--- src/rtl/jtframe_sim_input_pkg.sv ---
// Shared constants for the simulation input sequencer: joystick bit map,
// phase patterns and default frame schedule. Revision 1.0
`default_nettype none

package jtframe_sim_input_pkg;

  localparam int JOY_RIGHT = 0;
  localparam int JOY_LEFT  = 1;
  localparam int JOY_DOWN  = 2;
  localparam int JOY_UP    = 3;
  localparam int JOY_B1    = 4;
  localparam int JOY_B2    = 5;
  localparam int JOY_B3    = 6;
  localparam int JOY_W     = 7;

  // Active-high patterns, one per movement phase
  localparam logic [JOY_W-1:0] PHASE_PAT [8] = '{
    7'h01, 7'h02, 7'h04, 7'h08, 7'h11, 7'h12, 7'h20, 7'h00
  };

  localparam int DEF_COIN_FRAME   = 60;
  localparam int DEF_START_FRAME  = 120;
  localparam int DEF_PULSE_FRAMES = 4;
  localparam int DEF_MOVE_START   = 180;
  localparam int DEF_MOVE_PERIOD  = 32;

endpackage

`default_nettype wire

--- src/rtl/jtframe_sim_input_pattern.sv ---
// Phase to active-high joystick pattern. Autofire on b1 during phases 0-3
// when JTFRAME_SIM_AUTOFIRE_EN is defined. Revision 1.0
`default_nettype none

module jtframe_sim_input_pattern
  import jtframe_sim_input_pkg::*;
(
  input  logic [2:0]       phase,
  input  logic             autofire,
  output logic [JOY_W-1:0] pattern
);

`ifdef JTFRAME_SIM_AUTOFIRE_EN
  always_comb begin
    pattern = PHASE_PAT[phase];
    if (!phase[2]) pattern[JOY_B1] = autofire;
  end
`else
  logic unused_autofire;
  assign unused_autofire = autofire;

  always_comb begin
    pattern = PHASE_PAT[phase];
  end
`endif

endmodule

`default_nettype wire

--- src/rtl/jtframe_sim_input_seq.sv ---
// Scripted coin/start/joystick-1 generator paced by LVBL falling edges.
// Optional autofire: JTFRAME_SIM_AUTOFIRE_EN. Revision 1.0
`default_nettype none

module jtframe_sim_input_seq
  import jtframe_sim_input_pkg::*;
#(
  parameter int COIN_FRAME   = DEF_COIN_FRAME,
  parameter int START_FRAME  = DEF_START_FRAME,
  parameter int PULSE_FRAMES = DEF_PULSE_FRAMES,
  parameter int MOVE_START   = DEF_MOVE_START,
  parameter int MOVE_PERIOD  = DEF_MOVE_PERIOD
)(
  input  logic             clk,
  input  logic             rst_n,
  input  logic             loop_rst,
  input  logic             LVBL,
  output logic [JOY_W-1:0] game_joystick1,
  output logic             button_1p,
  output logic             coin_left,
  output logic [15:0]      frame_cnt
);

  localparam int PW = $clog2(MOVE_PERIOD);

  logic          lvbl_l;
  logic          frame_ev;
  logic [15:0]   frame_q, frame_d;
  logic [PW-1:0] per_q, per_d;
  logic [2:0]    phase_q, phase_d;
  logic          moving_q, moving_d;
  logic [JOY_W-1:0] pattern;
  logic [JOY_W-1:0] joy_d;
  logic          coin_d, start_d;

  assign frame_ev  = lvbl_l & ~LVBL;
  assign frame_cnt = frame_q;

  always_comb begin
    frame_d  = frame_q;
    per_d    = per_q;
    phase_d  = phase_q;
    moving_d = moving_q;
    if (loop_rst) begin
      frame_d  = '0;
      per_d    = '0;
      phase_d  = '0;
      moving_d = 1'b0;
    end else if (frame_ev) begin
      if (frame_q != 16'hFFFF) frame_d = frame_q + 16'd1;
      if (!moving_q) begin
        // >= rather than == so MOVE_START=0 still engages on the first frame
        if (int'(frame_d) >= MOVE_START) moving_d = 1'b1;
      end else if (per_q == PW'(MOVE_PERIOD - 1)) begin
        per_d   = '0;
        phase_d = phase_q + 3'd1;
      end else begin
        per_d = per_q + PW'(1);
      end
    end
  end

  jtframe_sim_input_pattern u_pattern (
    .phase    (phase_q),
    .autofire (frame_q[1]),
    .pattern  (pattern)
  );

  always_comb begin
    joy_d   = moving_q ? ~pattern : {JOY_W{1'b1}};
    coin_d  = !(int'(frame_q) >= COIN_FRAME  && int'(frame_q) < COIN_FRAME  + PULSE_FRAMES);
    start_d = !(int'(frame_q) >= START_FRAME && int'(frame_q) < START_FRAME + PULSE_FRAMES);
    if (loop_rst) begin
      joy_d   = {JOY_W{1'b1}};
      coin_d  = 1'b1;
      start_d = 1'b1;
    end
  end

  always_ff @(posedge clk or negedge rst_n) begin
    if (!rst_n) begin
      lvbl_l         <= 1'b1;
      frame_q        <= '0;
      per_q          <= '0;
      phase_q        <= '0;
      moving_q       <= 1'b0;
      game_joystick1 <= {JOY_W{1'b1}};
      button_1p      <= 1'b1;
      coin_left      <= 1'b1;
    end else begin
      lvbl_l         <= LVBL;
      frame_q        <= frame_d;
      per_q          <= per_d;
      phase_q        <= phase_d;
      moving_q       <= moving_d;
      game_joystick1 <= joy_d;
      button_1p      <= start_d;
      coin_left      <= coin_d;
    end
  end

endmodule

`default_nettype wire

--- config.mk ---
export PLATFORM = ihp-sg13g2
export DESIGN_NAME = jtframe_sim_input_seq
export DESIGN_NICKNAME = d
export VERILOG_FILES = /design/src/rtl/jtframe_sim_input_pkg.sv /design/src/rtl/jtframe_sim_input_pattern.sv /design/src/rtl/jtframe_sim_input_seq.sv
export SDC_FILE = /design/constraint.sdc
export NUM_CORES = 1
export LEC_CHECK = 0
export ABC_AREA = 1
export BUFFER_PORTS_ARGS = -buffer_cell sg13g2_buf_2
export CORE_MARGIN = 20
export CORE_UTILIZATION = 50
export DETAILED_ROUTE_END_ITERATION = 8
export GPL_ROUTABILITY_DRIVEN = 1
export PLACE_DENSITY = 0.79
export REMOVE_ABC_BUFFERS = 1
export SKIP_CTS_REPAIR_TIMING = 1
export SLEW_MARGIN = 20
export SYNTH_ARGS = -nofsm -noshare
export SYNTH_HDL_FRONTEND = slang
export SYNTH_HIERARCHICAL = 1
export SYNTH_SLANG_ARGS = --single-unit
--- constraint.sdc ---
create_clock -name clk -period 3 [get_ports clk]
set_clock_uncertainty 0.1 [all_clocks]
set_input_delay 0.6 -clock clk [delete_from_list [all_inputs] [get_ports clk]]
set_output_delay 0.6 -clock clk [all_outputs]
set_load 0.02 [all_outputs]
==> reports/metrics.cfg, run 1 <==
[worst_setup_path]
worstRegToRegCells=11
critPathArrivalTime_ns=1.81
critical_path.max_stage_delay_ns=0.27
crit_chain=nand2_2 > nor2_2 > nand4_1 > nor3_2 > nand4_1 > buf_1 > o21ai_1 > nand2_1 > nand2_1 > nand2_2 > a21oi_2
start_kind=flip-flop
cpMaxStageDelayCell=nand4_1
reg2reg_slack_ns=1.19
crit_cells=11
rr_endpoint=moving_q
worstPathRequired_ns=3.00
cp-end-kind=flip-flop
cp.buffers_inverters=1
crit_family=simple AND/OR/NAND/NOR gates
critPathMaxFanout=8
r2r_start=frame_cnt[1]
setup.worst_path.class=reg2reg

[sta]
fin_crit_sh_pct=60.41
hold_ws_ns=0.2135
hold_violations=0
fmax_mhz=551.8
fin_crit_ns=1.812
rsz0062_at_grt=no
setup_viol=0
tightest_slew_ns=0.2861
finalSetupTns_ns=0
slew_headroom_pct=88.59
fanout_violations=0
finalMaxSlewViolations=0

[route]
vias=1489
via_per_inst=5.494
dr.pass1.iters=4
ant_nets=0
wl_per_cell_um=20.20
drc_errors=0
routed_wl_um=5474
initialDrtViolationCount=96

[clock_tree]
clock_path_buffers=2
cts.sinks=35
clock_latency_ns=0.22
cts_tree=done
cts-root-buf=buf_4
htreeDepth=3
clkTransAtPathRegs_ns=0.04
cts_buffers=9

[synthesis]
synth_top_area_share_pct=51.64
avgSynthCellArea_um2=14.69
syn_inst=226
netlist_top_cells_area=dfrbpq_1, nand2_1, o21ai_1
ys_ff_latch=35
seq_area_frac_synth_pct=51.64
syn-cell-area_mm2=0.003320
synth.distinct_cells=25
synth_area_leader_cell=dfrbpq_1
synth_warnings=4

[global_route]
grt_pass1_wl_um=9129
grt_use_total_pct=5.639
grt_max_degree=9
grt_pass1_vias=1540
grt_overflow=0
antenna_found_initial=0

[floorplanning]
die_x_um=121.5
dieHeight_um=121.5
die_area_mm2=0.01476
tap_cells=0
core_mm2=0.006133
start_util_pct=54.14
num_rows=20
io_pins=29

[finish]
n_fill_cell=336
final_cell_mix=inv_1, dfrbpq_1, nand2_1
drive_above_1_share_pct=19.56
register_area_mm2=0.001715
mostFrequentLayoutCell=inv_1
n_antenna_cell=0
design_area_mm2=0.003747
synthToLayoutAreaGrowth_pct=12.84
nets=272
multiInputGateArea_mm2=0.001315
final_util_pct=61.09

[place]
place.gp.congestion=0.4838
port_buffers=28
dp_hpwl_um=4223
post_dp_cell_area_mm2=0.003589

[pwr]
leakage_uw=0.1637
p_per_area_mw_per_mm2=243.8
total_power_uw=913.3
ir_worst_vdd_mv=1.156

[worst_hold_path]
hold_path.class=reg2reg
hp-start=per_q[2]
hold_path_depth=2
whs_endpoint=per_q[2]

[job]
maxCapViolCount=0

[run_status]
status=finished, final reports clean

[synth_stat cells]
cell type / n
and2_1: 1
nor2_1: 18
nor3_2: 2
nand2b_1: 1
nand4_1: 2
buf_4: 1
o21ai_1: 23
a21oi_2: 1
a21o_1: 6
nor2b_1: 10
inv_4: 3
dfrbpq_1: 35
nor2_2: 1
inv_2: 1
nor2b_2: 3
nor4_1: 4
a21oi_1: 7
tielo: 1
inv_1: 38
nand3_1: 14
nor3_1: 8
nand2_1: 33
nand2_2: 5
buf_1: 3
xnor2_1: 5
[area by class of cell]
type                            instances  area share (%)
Sequential cell                        35           45.76
Multi-Input combinational cell        144           35.11
Timing Repair Buffer                   35           8.136
Inverter                               42           6.586
Clock buffer                            9           3.487
Clock inverter                          5          0.7264
Tie cell                                1          0.1937
[worst max-delay path by stage]
stage,to,from
after global placement,moving_q,frame_cnt[1]
final,moving_q,frame_cnt[1]
after global routing,moving_q,frame_cnt[1]
after floorplan,moving_q,frame_cnt[4]
after detailed placement,phase_q[2],LVBL
after CTS,moving_q,frame_cnt[1]
[through the flow]
stage	worst slack [ns]	cells
3_5_place_dp	1.122	257
6_report	1.188	271
2_1_floorplan	1.315	222
4_1_cts	1.209	271
5_1_grt	0.9485	271
3_3_place_gp	1.208	257
[where the power goes]
group	total [uW]	switching (uW)	internal (uW)
sequential	648	6.87	641
clock	223	108	115
combinational	42.5	26.5	15.9
[routing by layer]
metal	track usage, %	vias to the layer above	wire length, um
Metal5	0	-	0
Metal4	0	0	86
Metal3	8.815	23	2468
Metal2	14.43	639	2919
Metal1	-	827	-
[sequential cells by signal, summed over array words and instances (netlist names)]
register / flops
frame_cnt: 16
coin_left: 1
moving_q: 1
per_q: 5
phase_q: 3
game_joystick1: 7
button_1p: 1
lvbl_l: 1
[cell families (layout without fill, tap and decap cells)]
| family | count (synthesis) | in the layout | share of synthesized area [%] |
|---|---|---|---|
| other | 1 | 1 | 0.2186 |
| and+or+nand+nor | 102 | 102 | 26.50 |
| DFF | 35 | 35 | 51.64 |
| AOI/OAI and AO/OA | 37 | 37 | 10.93 |
| buffers and inverters | 46 | 91 | 8.525 |
| xor gates and xnor gates | 5 | 5 | 2.186 |
[worst register-to-register path, stage by stage (launching register included)]
cell      delay (ns)
dfrbpq_1        0.21
nand2_2         0.10
nor2_2          0.15
nand4_1         0.27
nor3_2          0.15
nand4_1         0.20
buf_1           0.21
o21ai_1         0.07
nand2_1         0.07
nand2_1         0.05
nand2_2         0.05
a21oi_2         0.06
(Power assumes the default switching activity.)
==> run 2: changes to the inputs <==
--- a/config.mk
+++ b/config.mk
@@ -5,7 +5,7 @@
 export SDC_FILE = /design/constraint.sdc
 export NUM_CORES = 1
 export LEC_CHECK = 0
-export ABC_AREA = 1
+export ABC_AREA = 0
 export BUFFER_PORTS_ARGS = -buffer_cell sg13g2_buf_2
 export CORE_MARGIN = 20
 export CORE_UTILIZATION = 50
==> constraint.sdc (replaced) <==
create_clock -name clk -period 1.83 [get_ports clk]
set_clock_uncertainty 0.1 [all_clocks]
set_input_delay 0.366 -clock clk [delete_from_list [all_inputs] [get_ports clk]]
set_output_delay 0.366 -clock clk [all_outputs]
set_load 0.02 [all_outputs]
==> reports/metrics.cfg, run 2 <==
[global_route]
grt_pass1_vias=1509
grt_busiest_layer=Metal2
gr-usage-metal3_pct=8.624
use_metal4_pct=0
antenna_found_initial=0
grt_overflow=0
grt_pass1_wl_um=9043
grt_use_total_pct=5.738
grt_max_degree=9
use_metal2_pct=15.14

[route]
vias=1516
initialDrtViolationCount=65
drc_errors=0
dr.pass1.iters=4
via_per_inst=6.016
ant_nets=0
wl_per_cell_um=22.32
routed_wl_um=5625

[synthesis]
yosys-top-cells-count=dfrbpq_1, nor2_1, inv_1
synth_warnings=4
synth-simple-area-share_pct=30.52
synthXorXnorAreaFrac_pct=3.532
ys_ff_latch=35
syn-cell-area_mm2=0.003288
synth_ff_type=dfrbpq_1
seq_area_frac_synth_pct=52.15
avgSynthCellArea_um2=16.28
synth.distinct_cells=30
synth_comb_area_leader=simple AND/OR/NAND/NOR gates
synth_compound_area_share_pct=6.235
syn_inst=202
netlist_top_cells_area=dfrbpq_1, nor2_1, nand4_1
muxShareOfSynthArea_pct=1.711
yosysMostFrequentCell=dfrbpq_1
synth_top_area_share_pct=52.15
synth_area_leader_cell=dfrbpq_1

[worst_setup_path]
critical_path.max_stage_delay_ns=0.38
worstPathRequired_ns=1.84
crit_chain=nand3_1 > nor4_2 > mux2_2 > and2_1
cp-end-kind=flip-flop
crit_family=simple AND/OR/NAND/NOR gates
critPathMaxFanout=8
start_kind=flip-flop
critPathArrivalTime_ns=1.47
cp.buffers_inverters=0
cpMaxStageDelayCell=nor4_2
setup.worst_path.class=reg2reg

[clock_tree]
cts.sinks=35
clkTransAtPathRegs_ns=0.04
htreeDepth=3
cts-root-buf=buf_4
clock_latency_ns=0.22
cts_tree=done
cts_buffers=9
clock_path_buffers=2

[finish]
drive_above_1_share_pct=18.25
nets=253
register_area_mm2=0.001715
mostFrequentLayoutCell=dfrbpq_1
synthToLayoutAreaGrowth_pct=14.46
final_cell_mix=dfrbpq_1, buf_2, inv_1
largest_reg_flops=16
n_fill_cell=323
multiInputGateArea_mm2=0.001381
stdcell_count=252
n_antenna_cell=0

[sta]
finalSetupTns_ns=0
rsz0062_at_grt=no
fin_ws_ns=0.3734
finalMaxSlewViolations=0
fin_crit_sh_pct=79.60
fanout_violations=0
hold_violations=0
tightest_slew_ns=0.3987
setup_viol=0
fmax_mhz=686.5
fin_crit_ns=1.457
slew_headroom_pct=84.10

[floorplanning]
dieHeight_um=121.1
tap_cells=0
num_rows=20
die_area_mm2=0.01466
die_x_um=121.1
io_pins=29
core_mm2=0.006096
start_util_pct=53.93

[place]
dp_cells=238
port_buffers=28
place.gp.congestion=0.4717
dp_hpwl_um=4135
place_ws_ns=0.3478

[pwr]
ir_worst_vdd_mv=3.320
p_per_area_mw_per_mm2=380.1
leakage_uw=0.1617

[run_status]
status=finished, final reports clean

[worst_hold_path]
hold_path.class=in2reg

[job]
maxCapViolCount=0

==> run 2: changes by cell type after synthesis, sizes merged, moves of 6 or more <==
cell,change
o21ai,-15
nor2b,-8
nand2,-30
nand4,+12
nand3,-6
and2,+11
inv,-22
==> run 2: final timing paths <==
kind | start | end | slack, ns | cells after the start
max in group asynchronous | rst_n | moving_q | 0.93 | 3
min in group asynchronous | rst_n | frame_cnt[9] | 0.29 | 1
min reg2reg | per_q[1] | per_q[1] | 0.26 | 2
max reg2reg | frame_cnt[0] | frame_cnt[11] | 0.37 | 4
max | frame_cnt[0] | frame_cnt[11] | 0.37 | 4
min | LVBL | lvbl_l | 0.17 | 2
==> run 2: layer usage <==
metal / wire, um / vias to the layer above
Metal1: - / 819
Metal2: 2980 / 664
Metal3: 2431 / 33
Metal4: 214 / 0
Metal5: 0 / -
==> run 2: worst register-to-register path: cells and delay by family, from the launching register on <==
kind	cells	stage delay, ns
AND/OR/NAND/NOR	3	0.73
flip-flops	1	0.26
multiplexers	1	0.25
==> run 2: power breakdown <==
| part | switching [uW] | internal (uW) | total, uW |
|---|---|---|---|
| sequential | 2.90 | 1040 | 1040 |
| clock | 169 | 188 | 357 |
| combinational | 25.4 | 9.50 | 34.9 |
==> run 2: stage by stage <==
stage / total power [uW] / utilization [%] / area [um^2] / hold slack, ns
finish: 1430 / 61.73 / 3763 / 0.1707
detailed placement: 1085 / 59.14 / 3605 / 0.2422
global placement: 1084 / 59.14 / 3605 / 0.2360
floorplan: 1059 / - / 3219 / 0.2076
global route: 1480 / 61.73 / 3763 / 0.1553
CTS: 1442 / 61.73 / 3763 / 0.1628
==> run 2: cell type report <==
type                    instances  share of cell area [%]
repair buffers                 45                   10.27
clock inverters                 5                  0.7232
multi-input cells             137                   36.69
flip-flops and latches         35                   45.56
inverters                      20                   3.086
tie cells                       1                  0.1929
clock buffers                   9                   3.472
==> run 2: logic make-up (layout without fill, tap and decap cells) <==
kind of cell | Yosys count | in the layout
flops | 35 | 35
buf+inv | 29 | 79
xor+xnor | 8 | 8
other cells | 1 | 1
simple gates | 104 | 104
compound gates | 22 | 22
mux | 3 | 3
==> run 3: changes to the inputs <==
--- a/config.mk
+++ b/config.mk
@@ -5,13 +5,13 @@
 export SDC_FILE = /design/constraint.sdc
 export NUM_CORES = 1
 export LEC_CHECK = 0
-export ABC_AREA = 0
+export ABC_AREA = 1
 export BUFFER_PORTS_ARGS = -buffer_cell sg13g2_buf_2
 export CORE_MARGIN = 20
 export CORE_UTILIZATION = 50
 export DETAILED_ROUTE_END_ITERATION = 8
 export GPL_ROUTABILITY_DRIVEN = 1
-export PLACE_DENSITY = 0.79
+export PLACE_DENSITY = 0.82
 export REMOVE_ABC_BUFFERS = 1
 export SKIP_CTS_REPAIR_TIMING = 1
 export SLEW_MARGIN = 20
==> constraint.sdc (replaced) <==
create_clock -name clk -period 1.3 [get_ports clk]
set_clock_uncertainty 0.1 [all_clocks]
set_input_delay 0.26 -clock clk [delete_from_list [all_inputs] [get_ports clk]]
set_output_delay 0.26 -clock clk [all_outputs]
set_load 0.02 [all_outputs]
==> reports/metrics.cfg, run 3 (synthesis gave the netlist of run 1 again) <==
[finish]
design_area_mm2=0.004148
n_antenna_cell=0
mostFrequentLayoutCell=buf_1
nets=315
final_util_pct=67.63
drive_above_1_share_pct=22.93
synthToLayoutAreaGrowth_pct=24.92
final_cell_mix=buf_1, inv_1, dfrbpq_1
largest_reg_flops=16

[floorplanning]
die_area_mm2=0.01476
die_x_um=121.5
tap_cells=0
num_rows=20
start_util_pct=54.14
io_pins=29
dieHeight_um=121.5
core_mm2=0.006133

[global_route]
grt_max_degree=9
grt_use_total_pct=6.157
grt_pass1_vias=1700
antenna_found_initial=0
grt_overflow=0
grt_pass1_wl_um=9849

[place]
post_dp_cell_area_mm2=0.003877
dp_hpwl_um=4698
place.gp.congestion=0.4842
port_buffers=28

[clock_tree]
cts-root-buf=buf_4
clkTransAtPathRegs_ns=0.04
cts_buffers=9
cts.sinks=35
clock_latency_ns=0.23
htreeDepth=3
clock_path_buffers=2
cts_tree=done

[worst_setup_path]
cp-end-kind=flip-flop
worstPathRequired_ns=1.31
critPathMaxFanout=3
critPathArrivalTime_ns=1.40
setup.worst_path.class=reg2reg
r2r_start=frame_cnt[5]
startpoint=frame_cnt[5]
start_kind=flip-flop

[route]
drc_errors=0
drt-metal2-wl_um=3309
wl_metal3_um=2654
vias=1660
wl_per_cell_um=19.30
initialDrtViolationCount=105
wl_metal4_um=97
via_per_inst=5.287
routed_wl_um=6061
ant_nets=0
dr.pass1.iters=5

[pwr]
sw_frac_of_total_pct=15.84
p_sw_uw=336.7
p_clk_share_pct=24.4
p_seq_share_pct=70.3
p_comb_share_pct=5.3
leakage_uw=0.1463
ir_worst_vdd_mv=2.697
p_per_area_mw_per_mm2=512.5
p_int_uw=1789

[sta]
finalMaxSlewViolations=0
fmax_mhz=721.8
hold_violations=0
fin_crit_sh_pct=106.6
slew_headroom_pct=91.00
rsz0062_at_grt=yes
tightest_slew_ns=0.2257
fin_ws_ns=-0.08545
setup_viol=15
fin_crit_ns=1.385
fanout_violations=0

[job]
maxCapViolCount=0

[run_status]
violations=negative setup slack
status=finished, violations left

[worst_hold_path]
hold_path.class=in2reg
hp-start=LVBL

-- run 3: layout make-up --
type                       count  area (um^2)
tie                            1        7.258
clock inverter                 5        27.22
fill                         313         1985
inverter                      42        248.6
sequential                    35         1718
clock buffer                   9        130.6
multi-input combinational    144         1354
timing repair buffer          78        662.3
-- run 3: critical path, stage by stage (launching register included) --
cell	delay, ns
dfrbpq_2	0.20
nand2_2	0.05
nor2b_2	0.07
nand4_1	0.18
nor3_2	0.14
buf_1	0.10
nand3_1	0.13
nand3_1	0.10
nor2_2	0.05
nand2_2	0.04
nand2_2	0.05
a21oi_2	0.06
-- run 3: routing by layer --
| layer | global-route usage [%] | vias to the layer above | part of all wire, % |
|---|---|---|---|
| Metal5 | 0 | - | 0 |
| Metal4 | 0 | 0 | 1.6 |
| Metal3 | 9.585 | 27 | 44 |
| Metal2 | 15.81 | 710 | 55 |
| Metal1 | - | 923 | - |
-- run 3: power groups by stage --
stage          Sequential (uW)  Clock (uW)  Combinational [uW]
2_1_floorplan             1510           0                54.2
3_3_place_gp              1510           0                 106
3_5_place_dp              1510           0                 110
4_1_cts                   1490         528                 110
5_1_grt                   1490         575                 126
6_report                  1490         519                 113
-- run 3: path summary, 6_finish.rpt --
path                       slack [ns]  cells past startpoint                end
max in group asynchronous        0.63                      2  game_joystick1[4]
max                             -0.09                     11           moving_q
max reg2reg                     -0.09                     11           moving_q
min in group asynchronous        0.17                      1           per_q[2]
min                              0.11                      3             lvbl_l
min reg2reg                      0.21                      2           per_q[4]
-- run 3: per-stage QoR --
stage                     hold slack (ns)  total power (uW)  setup TNS [ns]  cells  setup slack [ns]
after floorplan                    0.1841              1566          -4.516    222           -0.3849
after global placement             0.1987              1616        -0.06486    293          -0.05186
after detailed placement           0.2051              1620         -0.9342    293           -0.1198
after CTS                         0.09898              2131          -1.129    307           -0.1246
after global routing              0.08747              2195          -2.142    314           -0.2106
final                              0.1054              2126         -0.8901    314          -0.08545
